==> src/rtl/baud_rate_controller.sv <==
// Divisor shadow/commit sequencer for the UART baud generator, plus the
// oversample divider that turns generator overflow ticks into per-bit ticks.
module baud_rate_controller #(
  parameter logic [15:0] DEFAULT_DIVISOR = 16'd325,
  parameter int unsigned OVERSAMPLE      = 16
) (
  input  logic        clk_i,
  input  logic        rst_i,
  input  logic        wr_en_i,
  input  logic [1:0]  wr_addr_i,
  input  logic [7:0]  wr_data_i,
  input  logic [1:0]  rd_addr_i,
  output logic [7:0]  rd_data_o,
  input  logic        tx_busy_i,
  input  logic        rx_busy_i,
  input  logic        baud_tick_i,
  output logic [15:0] divisor_o,
  output logic        gen_rst_n_o,
  output logic        bit_tick_o,
  output logic        cfg_pending_o
);

  localparam int unsigned CntW = (OVERSAMPLE > 2) ? $clog2(OVERSAMPLE) : 1;
  localparam logic [CntW-1:0] CntMax = CntW'(OVERSAMPLE - 1);

  typedef enum logic [1:0] {StIdle, StPending, StApply} state_e;

  state_e          state_q, state_d;
  logic [15:0]     shadow_q, shadow_d;
  logic [15:0]     staged_q;
  logic [15:0]     divisor_q;
  logic            enable_q, enable_d;
  logic            err_q, err_d;
  logic            err_set;
  logic            pending_q;
  logic            gen_rst_n_q;
  logic            bit_tick_q;
  logic [CntW-1:0] cnt_q;

  logic ctrl_wr;
  logic commit_req;
  logic shadow_zero;
  logic apply;
  logic busy_free;
  logic count_en;
  logic wrap;
  logic capture;

  // Register write decode
  always_comb begin
    ctrl_wr     = wr_en_i && (wr_addr_i == 2'd2);
    // Rising enable acts as an implicit commit.
    commit_req  = ctrl_wr && (wr_data_i[0] || (wr_data_i[1] && !enable_q));
    enable_d    = ctrl_wr ? wr_data_i[1] : enable_q;
    shadow_zero = (shadow_q == 16'd0);
    busy_free   = !tx_busy_i && !rx_busy_i;

    shadow_d = shadow_q;
    if (wr_en_i && (wr_addr_i == 2'd0)) begin
      shadow_d[7:0] = wr_data_i;
    end
    if (wr_en_i && (wr_addr_i == 2'd1)) begin
      shadow_d[15:8] = wr_data_i;
    end
  end

  // FSM: state register
  always_ff @(posedge clk_i) begin
    if (rst_i) begin
      state_q <= StIdle;
    end else begin
      state_q <= state_d;
    end
  end

  // FSM: next state
  always_comb begin
    state_d = state_q;
    err_set = 1'b0;
    unique case (state_q)
      StIdle: begin
        if (commit_req) begin
          if (shadow_zero) begin
            err_set = 1'b1;
          end else begin
            state_d = StPending;
          end
        end
      end
      StPending: begin
        if (busy_free) begin
          state_d = StApply;
        end
      end
      StApply: begin
        state_d = StIdle;
        if (commit_req) begin
          if (shadow_zero) begin
            err_set = 1'b1;
          end else begin
            state_d = StPending;
          end
        end
      end
      default: state_d = StIdle;
    endcase
    // Disabling cancels any commit in flight.
    if (!enable_d) begin
      state_d = StIdle;
    end
  end

  // FSM: outputs
  always_comb begin
    apply    = (state_q == StApply);
    capture  = (state_q == StPending) && (state_d == StApply);
    count_en = enable_q && !apply;
    wrap     = count_en && baud_tick_i && (cnt_q == CntMax);

    err_d = err_q;
    if (ctrl_wr && wr_data_i[2]) begin
      err_d = 1'b0;
    end
    if (err_set) begin
      err_d = 1'b1;
    end

    rd_data_o = 8'h00;
    unique case (rd_addr_i)
      2'd0:    rd_data_o = shadow_q[7:0];
      2'd1:    rd_data_o = shadow_q[15:8];
      2'd2:    rd_data_o = {5'b0, err_q, pending_q, enable_q};
      2'd3:    rd_data_o = divisor_q[7:0];
      default: rd_data_o = 8'h00;
    endcase

    divisor_o     = divisor_q;
    gen_rst_n_o   = gen_rst_n_q;
    bit_tick_o    = bit_tick_q;
    cfg_pending_o = pending_q;
  end

  // Configuration and status registers
  always_ff @(posedge clk_i) begin
    if (rst_i) begin
      shadow_q  <= DEFAULT_DIVISOR;
      staged_q  <= DEFAULT_DIVISOR;
      divisor_q <= DEFAULT_DIVISOR;
      enable_q  <= 1'b1;
      err_q     <= 1'b0;
      pending_q <= 1'b0;
    end else begin
      shadow_q  <= shadow_d;
      enable_q  <= enable_d;
      err_q     <= err_d;
      pending_q <= (state_q != StIdle);
      // The divisor taken is the shadow seen when busy finally drops.
      if (capture) begin
        staged_q <= shadow_q;
      end
      if (apply) begin
        divisor_q <= staged_q;
      end
    end
  end

  // Generator restart and oversample divider
  always_ff @(posedge clk_i) begin
    if (rst_i) begin
      gen_rst_n_q <= 1'b0;
      bit_tick_q  <= 1'b0;
      cnt_q       <= '0;
    end else begin
      gen_rst_n_q <= enable_q && !apply;
      bit_tick_q  <= wrap;
      if (!count_en) begin
        cnt_q <= '0;
      end else if (baud_tick_i) begin
        cnt_q <= cnt_q + CntW'(1);
      end
    end
  end

endmodule

==> config.mk <==
export PLATFORM = asap7
export DESIGN_NAME = baud_rate_controller
export DESIGN_NICKNAME = d
export VERILOG_FILES = /design/src/rtl/baud_rate_controller.sv
export SDC_FILE = /design/constraint.sdc
export NUM_CORES = 1
export LEC_CHECK = 0
export BUFFER_PORTS_ARGS = -buffer_cell BUFx2_ASAP7_75t_R
export CORE_MARGIN = 1.2
export CORE_UTILIZATION = 35
export CORNER = BC
export DETAILED_ROUTE_END_ITERATION = 10
export SLEW_MARGIN = 30
export SYNTH_ARGS = -nofsm -noshare
export SYNTH_HDL_FRONTEND = slang
export SYNTH_SLANG_ARGS = --single-unit
==> constraint.sdc <==
# times in ps, capacitances in fF
create_clock -name clk_i -period 570 [get_ports clk_i]
set_clock_uncertainty 20 [all_clocks]
set_input_delay 57 -clock clk_i [delete_from_list [all_inputs] [get_ports clk_i]]
set_output_delay 57 -clock clk_i [all_outputs]
set_load 1 [all_outputs]
# After elaboration in Yosys (flattened, before gate mapping)

Index checks and enable logic that the tools add are counted.

$add $sub $neg: 1
Equal/unequal tests: 9
Mux-type cells: 14
Bitwise operators: 1
Reductions and logical operators: 24

Operators with widths:

| cell                                                | number |
|---|---|
| case mux 8 bit (4 select lines)                     | 1 |
| zero test 16 bit                                    | 1 |
| logical AND 1 bit                                   | 11 |
| equality test 2 bit, second input constant          | 5 |
| two-way mux 1 bit                                   | 8 |
| two-way mux 2 bit                                   | 4 |
| equality test 2 x 1 -> 1 bit, second input constant | 3 |
| zero test 2 bit                                     | 3 |
| case mux 2 bit (3 select lines)                     | 1 |
| adder 4 x 1 -> 4 bit, second input constant         | 1 |
| equality test 4 bit, second input constant          | 1 |
| zero test 1 bit                                     | 4 |
| nonzero test 2 bit                                  | 2 |
| OR reduction 2 bit                                  | 2 |
| logical OR 1 bit                                    | 1 |
| NOT 1 bit                                           | 1 |

Register bits after elaboration: 59
Input bits: 18
Output and inout bits: 27

# Depth between registers and ports, before layout

Gate-level depths: netlist of the first run.

Word-level depth: 9
Mapped depth: 6

# Least setup slack after synthesis of the first run

No wires, ideal clock.

Kind: input -> output
Start: in rd_addr_i[1]
End: out rd_data_o[4]
Arrival time: 150.3 ps
Path slack: 342.7 ps
Stages: 5
Buffers on the path: 2
Cells stage by stage: BUFx2 > BUFx2 > NAND2x1 > OA211x2 > AO21x1

Cells in the longest elaborated chain, start to end: 2

RTL lines:

| element                                     | RTL line | RTL |
|---|---|---|
| start, declared                             | 12       | `input logic [1:0] rd_addr_i,` |
| equality test 2 bit (tied with other cells) | 129      | `unique case (rd_addr_i)` |
| case mux 8 bit (4 select lines) *           | 129      |  |
| end, declared                               | 13       | `output logic [7:0] rd_data_o,` |

Mark *: on every way between the ends. The rest lies on a longest branch, timed or not.

# Worst setup path after layout of the first run

Start: in rd_addr_i[1]
End: out rd_data_o[6]

The elaborated chain is that of the path after synthesis.

==> impl_metrics.json, run 1 <==
{
  "status": "finished clean",
  "nFillCells": 532,
  "path_cells": "BUFx2 -> NOR2x1 -> AO22x1 -> BUFx2",
  "multi_input_area_um2": 17.1,
  "ios": 45,
  "hp-class": "primary input to register",
  "leakage_uw": 0.0279,
  "grt_util_all_layers_pct": 5.44,
  "ys_types": 30,
  "wirelength_um": 720,
  "dieWidth_um": 12.8,
  "power_density_nw_per_um2": 8990,
  "synth-seq-cells": 59,
  "drt-wirelength-per-cell_um": 1.80,
  "crit_path_max_fanout": 23,
  "cts.sinks": 59,
  "start_util_pct": 35.8,
  "syn_area_per_cell_um2": 0.135,
  "worst-path-buf-inv": 2,
  "io_buffers": 44,
  "min_period_over_period_pct": 43.1,
  "postCtsSetupBuffers": 0,
  "crit_type": "primary input to output pin",
  "dpl.hpwl_um": 537,
  "synthCells": 283,
  "setup_slack_ps": 324,
  "critPathSlowestCell": "BUFx2",
  "max_freq_mhz": 4070,
  "peakVddDrop_mv": 3.19,
  "setup-violations-final": 0,
  "final_util_pct": 42.2,
  "cpPeakStageDelay_ps": 36,
  "cp_data_arrival_time_ps": 169,
  "grt_pass1_vias": 2402,
  "rsz0062_at_grt": "no",
  "rows": 38,
  "crit_top_cell": "BUFx2",
  "cts.path.max_buffers": 2,
  "cts-buffers-inserted": 9,
  "final_common_cell": "DFFHQNx1",
  "vias": 2554,
  "synth_nets": 301,
  "synthToLayoutAreaGrowth_pct": 17.9,
  "drv_cap": 0,
  "post_cts_resized": 0,
  "clk_latency_ps": 45,
  "grt_pass1_wl_mm": 1.14,
  "place_ws_ps": 327,
  "placed_cell_area_um2": 41.8,
  "finalHoldViolCount": 0,
  "fin_setup_tns_ps": 0,
  "async_flop_share_pct": 0,
  "critical-path-top-delay-family": "buffers and inverters",
  "cts.reportedPaths.clkPinSlew_ps": 25,
  "cts_hold_buf": 0,
  "yosys_warnings": 1,
  "ys.flop_type": "DFFHQNx1",
  "ant_nets": 0,
  "syn_area_um2": 38.1,
  "finalPower_uw": 404,
  "h-tree-depth": 3,
  "required_ps": 493,
  "drc": 0,
  "slew_headroom_pct": 61.9,
  "dieArea_um2": 165,
  "layout_common_cells": "59 x DFFHQNx1, 53 x BUFx2, 41 x INVx1",
  "root_buffer": "BUFx2",
  "core_um2": 106,
  "seqCellArea_um2": 17.2,
  "worstMarginPinSlew_ps": 122,
  "vias_per_cell": 6.37,
  "fin_nets": 338,
  "final_layout_size_suffix_gt1_share_pct": 35.1,
  "fin_crit_ps": 246,
  "design_area_um2": 44.9,
  "slew_violations": 0,
  "cts_tree": "done",
  "seq_area_frac_synth_pct": 45.2,
  "grt_max_degree": 29,
  "die_h_um": 12.8,
  "grt_overflow": 0,
  "start_kind": "primary input",
  "insertedDiodeCount": 0,
  "place_congestion": 0.569,
  "cp-end-kind": "output pin",
  "firstDrtPassIters": 4,
  "first_iter_violations": 47
}
-- state kept, by name (all words and copies together) (netlist names) --
register,count
err_q,1
gen_rst_n_o,1
shadow_q,16
cnt_q,4
staged_q,16
state_q,2
divisor_o,16
cfg_pending_o,1
enable_q,1
bit_tick_o,1
-- layer usage --
layer	global-route usage, %	vias up	wire (um)
M1	-	1040	-
M2	12.1	1359	308
M3	10.3	113	334
M4	1.43	42	38
M5	2.82	0	39
M6	0	0	0
M7	0	-	0
-- Yosys cell counts (3+ instances only) --
master     n  area [um2]
DFFHQNx1  59        17.2
BUFx2     10       0.729
BUFx3      5       0.437
OR2x2      4       0.350
OR3x1      8       0.700
AND3x1     3       0.262
AO21x1    26        2.27
OA22x2     4       0.583
AND4x1     6       0.612
AO22x1     4       0.525
INVx1     41        1.79
OA211x2   30        3.50
NAND2x1   35        3.06
AND2x2     3       0.262
OAI22x1   12        1.75
NOR2x1    10       0.875
OA21x2     3       0.306
-- stage by stage --
stage          hold WS [ps]  instances
3_3_place_gp           16.9        385
6_report               10.5        401
4_1_cts                9.43        401
3_5_place_dp           17.1        385
5_1_grt                7.86        401
2_1_floorplan          15.8        283
-- cell type report --
type	instances	area share [%]
Inverter	45	4.61
Clock buffer	16	6.92
Sequential cell	59	38.3
Timing Repair Buffer	44	7.15
Tap cell	76	4.94
Multi-Input combinational cell	161	38.0
-- power breakdown --
group | switching (uW) | internal (uW) | leakage (uW)
registers | 4.59 | 159 | 0.00918
clock network | 62.8 | 149 | 0.00290
logic | 14.6 | 13.5 | 0.0158
total | 82.0 | 322 | 0.0279
-- worst paths after layout --
| path | startpoint | end | depth (start not counted) | slack [ps] |
|---|---|---|---|---|
| worst max-delay path | rd_addr_i[1] | rd_data_o[6] | 4 | 324 |
| worst min-delay path | wr_data_i[5] | shadow_q[13]$_SDFFE_PP0P_ | 2 | 10 |
| worst max register to register | state_q[1]$_SDFF_PP0_ | staged_q[4]$_SDFFE_PP0P_ | 4 | 346 |
| worst min register to register | staged_q[3]$_SDFFE_PP0P_ | staged_q[3]$_SDFFE_PP0P_ | 1 | 18 |
-- kinds of logic after synthesis --
kind of cell / share of synthesized area (%)
AND/OR/NAND/NOR: 17.8
XOR/XNOR: 0.843
buffers and inverters: 9.96
AO/OA/AOI/OAI: 26.2
flip-flops: 45.2
Note: power is estimated with default switching activity, not from simulation.
==> inputs of run 2 (changes only) <==
==> constraint.sdc (replaced) <==
# times in ps, capacitances in fF
create_clock -name clk_i -period 257 [get_ports clk_i]
set_clock_uncertainty 20 [all_clocks]
set_input_delay 25.7 -clock clk_i [delete_from_list [all_inputs] [get_ports clk_i]]
set_output_delay 25.7 -clock clk_i [all_outputs]
set_load 1 [all_outputs]
==> impl_metrics.json, run 2 (same netlist as run 1, synthesis figures left out) <==
{
  "worstMarginPinSlew_ps": 98.1,
  "status": "finished clean",
  "r2r_cells": 5,
  "min_period_over_period_pct": 86.1,
  "dieWidth_um": 12.8,
  "min_delay_path_depth": 4,
  "place_congestion": 0.532,
  "switching_share_pct": 26.1,
  "final_common_cell": "BUFx2",
  "cts_hold_buf": 23,
  "layout_common_cells": "77 x BUFx2, 59 x DFFHQNx1, 41 x INVx1",
  "post_cts_resized": 0,
  "cts.reportedPaths.clkPinSlew_ps": 24,
  "clk_latency_ps": 46,
  "synthToLayoutAreaGrowth_pct": 19.2,
  "peakVddDrop_mv": 6.93,
  "internal_power_uw": 528,
  "drc": 0,
  "hp-class": "primary input to register",
  "hold_start": "wr_data_i[7]",
  "setup_slack_ps": 35.7,
  "grt_pass1_wl_mm": 1.19,
  "first_iter_violations": 85,
  "startpoint": "state_q[1]$_SDFF_PP0_",
  "die_h_um": 12.8,
  "ant_nets": 0,
  "comb_power_share_pct": 9.8,
  "dieArea_um2": 165,
  "cts.path.max_buffers": 2,
  "required_ps": 270,
  "ios": 45,
  "r2r_start": "state_q[1]$_SDFF_PP0_",
  "slew_violations": 0,
  "io_buffers": 44,
  "cp_data_arrival_time_ps": 235,
  "use_m4_pct": 1.84,
  "pwr-share-clk_pct": 39.5,
  "cts.sinks": 59,
  "r2r_setup_slack_ps": 36,
  "leakage_uw": 0.0276,
  "rows": 38,
  "postCtsSetupBuffers": 0,
  "grt_use_m2_pct": 12.9,
  "start_kind": "register",
  "busiest_layer": "M2",
  "grt_pass1_vias": 2504,
  "drv_cap": 0,
  "final_layout_size_suffix_gt1_share_pct": 39.7,
  "start_util_pct": 35.8,
  "wirelength_um": 730,
  "crit_type": "register to register",
  "cts_tree": "done",
  "vias": 2586,
  "r2r-end": "staged_q[11]$_SDFFE_PP0P_",
  "route.m4.wl_um": 41,
  "insertedDiodeCount": 0,
  "m3_usage_pct": 10.4,
  "m2_length_um": 312,
  "h-tree-depth": 3,
  "grt_util_all_layers_pct": 5.67,
  "crit_path_max_fanout": 10,
  "power_density_nw_per_um2": 15800,
  "dr_wl_m3_um": 341,
  "dpl.hpwl_um": 541,
  "p_seq_share_pct": 50.7,
  "core_um2": 106,
  "cts-buffers-inserted": 9,
  "grt_max_degree": 26,
  "max_freq_mhz": 4520,
  "setup-violations-final": 0,
  "drt-wirelength-per-cell_um": 1.71,
  "fin_crit_ps": 221,
  "firstDrtPassIters": 3,
  "root_buffer": "BUFx2",
  "slew_headroom_pct": 69.4,
  "place_ws_ps": 42.7,
  "grt_overflow": 0,
  "rsz0062_at_grt": "no",
  "switching_power_uw": 187,
  "fin_nets": 363,
  "fin_setup_tns_ps": 0,
  "finalHoldViolCount": 0,
  "cp-end-kind": "register",
  "vias_per_cell": 6.07,
  "hold_path_end": "shadow_q[7]$_SDFFE_PP0P_"
}
[run 2: power by group through the flow]
stage	Combinational [uW]	Sequential [uW]	Clock [uW]
floorplan	49.6	375	0
global route	73.9	364	297
global placement	62.5	377	0
finish	70.0	363	282
detailed placement	62.9	377	0
CTS	70.6	363	285
[run 2: layout make-up]
| cell class | count | area [um2] |
|---|---|---|
| Fill cell | 550 | 61.0 |
| Sequential cell | 59 | 17.2 |
| Multi-Input combinational cell | 161 | 17.1 |
| Timing Repair Buffer | 69 | 5.06 |
| Tap cell | 76 | 2.22 |
| Inverter | 45 | 2.07 |
| Clock buffer | 12 | 1.40 |
| Clock inverter | 4 | 0.350 |
[run 2: critical path, stage by stage, from the launching register on]
cell	delay [ps]
DFFHQNx1	60
INVx4	14
OR5x1	31
AO21x1	36
BUFx3	31
OAI22x1	13
[run 2: per-layer routing]
| layer | up-vias | part of all wire, % |
|---|---|---|
| M3 | 100 | 47 |
| M1 | 1090 | - |
| M7 | - | 0 |
| M2 | 1361 | 43 |
| M4 | 35 | 5.6 |
| M6 | 0 | 0 |
| M5 | 0 | 4.8 |
[run 2: worst max-delay path by stage]
stage,to,depth (start not counted)
after floorplan,staged_q[7]$_SDFFE_PP0P_,6
after detailed placement,staged_q[13]$_SDFFE_PP0P_,5
after CTS,staged_q[11]$_SDFFE_PP0P_,5
after global placement,staged_q[11]$_SDFFE_PP0P_,5
final,staged_q[11]$_SDFFE_PP0P_,5
after global routing,staged_q[11]$_SDFFE_PP0P_,5
[run 2: per-stage QoR]
step | util, % | std cells | total power, uW | hold slack [ps] | cell area, um2
after global placement | 39.4 | 387 | 440 | 17.0 | 41.9
final | 42.7 | 426 | 715 | 2.39 | 45.4
after detailed placement | 39.4 | 387 | 440 | 17.2 | 41.9
after CTS | 42.7 | 426 | 718 | 1.38 | 45.4
after floorplan | - | 283 | 425 | 15.8 | 38.1
after global routing | 42.7 | 426 | 735 | 0.227 | 45.4
==> inputs of run 3 (changes only) <==
--- a/config.mk
+++ b/config.mk
@@ -6,10 +6,14 @@
 export NUM_CORES = 1
 export LEC_CHECK = 0
 export BUFFER_PORTS_ARGS = -buffer_cell BUFx2_ASAP7_75t_R
+export CAP_MARGIN = 0
+export CELL_PAD_IN_SITES_DETAIL_PLACEMENT = 1
+export CELL_PAD_IN_SITES_GLOBAL_PLACEMENT = 2
 export CORE_MARGIN = 1.2
 export CORE_UTILIZATION = 35
 export CORNER = BC
 export DETAILED_ROUTE_END_ITERATION = 10
+export PLACE_DENSITY_LB_ADDON = 0.1
 export SLEW_MARGIN = 30
 export SYNTH_ARGS = -nofsm -noshare
 export SYNTH_HDL_FRONTEND = slang
==> impl_metrics.json, run 3 (same netlist as run 1, synthesis figures left out) <==
{
  "cp_data_arrival_time_ps": 165,
  "place_inst": 387,
  "first_iter_violations": 99,
  "cts_tree": "done",
  "dieArea_um2": 165,
  "rows": 38,
  "cp-end-kind": "output pin",
  "grt_overflow": 0,
  "leakage_uw": 0.0272,
  "final_common_cell": "BUFx2",
  "finalPower_uw": 660,
  "cts.path.max_buffers": 2,
  "final_layout_size_suffix_gt1_share_pct": 39.7,
  "path_cells": "NAND2x1 -> OA211x2 -> AO21x1 -> BUFx2",
  "fin_nets": 364,
  "io_buffers": 44,
  "fin_crit_ps": 210,
  "drt-wirelength-per-cell_um": 1.89,
  "postCtsSetupBuffers": 0,
  "seqCellArea_um2": 17.2,
  "h-tree-depth": 3,
  "vias": 2639,
  "grt_util_all_layers_pct": 6.23,
  "place_ws_ps": 47.0,
  "worstMarginPinSlew_ps": 103,
  "root_buffer": "BUFx2",
  "multi_input_area_um2": 17.1,
  "status": "finished clean",
  "wirelength_um": 805,
  "dpl.hpwl_um": 584,
  "max_freq_mhz": 4760,
  "layout_common_cells": "79 x BUFx2, 59 x DFFHQNx1, 41 x INVx1",
  "slew_headroom_pct": 67.8,
  "fin_setup_tns_ps": 0,
  "vias_per_cell": 6.19,
  "holdWs_ps": 3.60,
  "ios": 45,
  "synthToLayoutAreaGrowth_pct": 18.3,
  "grt_pass1_vias": 2501,
  "fin_cells": 426,
  "drv_cap": 0,
  "nFillCells": 701,
  "power_density_nw_per_um2": 14600,
  "insertedDiodeCount": 0,
  "finalHoldViolCount": 0,
  "grt_pass1_wl_mm": 1.27,
  "cts.sinks": 59,
  "dieWidth_um": 12.8,
  "crit_type": "register to output pin",
  "setup_slack_ps": 46.8,
  "start_util_pct": 35.8,
  "drc": 0,
  "crit_path_max_fanout": 5,
  "die_h_um": 12.8,
  "min_period_over_period_pct": 81.8,
  "slew_violations": 0,
  "cpPeakStageDelay_ps": 54,
  "rsz0062_at_grt": "no",
  "worst-path-buf-inv": 1,
  "firstDrtPassIters": 3,
  "critical-path-top-delay-family": "flip-flops",
  "setup-violations-final": 0,
  "start_kind": "register",
  "place_congestion": 0.557,
  "required_ps": 211,
  "critPathSlowestCell": "DFFHQNx1",
  "hp-class": "primary input to register",
  "clk_latency_ps": 44,
  "post_cts_resized": 0,
  "peakVddDrop_mv": 3.69,
  "cts-buffers-inserted": 9,
  "core_um2": 106,
  "cts.reportedPaths.clkPinSlew_ps": 22,
  "ant_nets": 0,
  "grt_max_degree": 26
}
==> run 3: cell types whose count changed in the layout (fill, tap and decap cells not counted), sizes merged <==
cell	change
BUF	+3
INV	-3
==> run 3: final cells by class <==
cell class	count	share of cell area (%)
repair buffers	70	11.4
multi-input cells	161	37.9
clock buffers	14	2.82
flip-flops and latches	59	38.2
inverters	45	4.60
well taps	76	4.92
clock inverters	1	0.162
==> run 3: worst paths after layout <==
kind | from | endpoint | slack, ps | depth (start not counted)
max | enable_q$_SDFF_PP1_ | rd_data_o[0] | 47 | 4
min reg2reg | staged_q[1]$_SDFFE_PP0P_ | staged_q[1]$_SDFFE_PP0P_ | 17 | 1
min | wr_data_i[7] | shadow_q[7]$_SDFFE_PP0P_ | 4 | 4
max reg2reg | state_q[0]$_SDFF_PP0_ | staged_q[6]$_SDFFE_PP1P_ | 50 | 4
==> run 3: metal layers <==
| layer | wire, um | global-route usage [%] | vias up | part of all wire (%) |
|---|---|---|---|---|
| M7 | 0 | 0 | - | 0 |
| M6 | 0 | 0 | 0 | 0 |
| M5 | 32 | 2.64 | 0 | 4.0 |
| M4 | 36 | 2.15 | 36 | 4.5 |
| M3 | 363 | 11.2 | 87 | 45 |
| M2 | 373 | 14.6 | 1425 | 46 |
| M1 | - | - | 1091 | - |
==> run 3: stage by stage <==
| stage | instance area, um2 | utilization (%) |
|---|---|---|
| CTS | 44.9 | 42.2 |
| global route | 45.0 | 42.3 |
| global placement | 41.9 | 39.4 |
| finish | 45.0 | 42.3 |
| floorplan | 38.1 | - |
| detailed placement | 41.9 | 39.4 |
==> run 3: what timing repair did <==
| action | in CTS | in global routing |
|---|---|---|
| endpoints found under the hold margin | 25 | 3 |
| hold buffers | 22 | 2 |
| endpoints found under the setup margin | 0 | 0 |
==> run 3: worst register-to-register path: cells and delay by family, from the launching register on <==
kind | cells | stage delay [ps]
buffers and inverters | 1 | 21
AO/OA/AOI/OAI | 3 | 97
flip-flops | 1 | 63
==> run 3: power breakdown <==
group	switching (uW)	internal, uW	total (uW)
Combinational	34.5	36.2	70.8
Sequential	10.4	353	363
Clock	123	103	226
Total	168	492	660
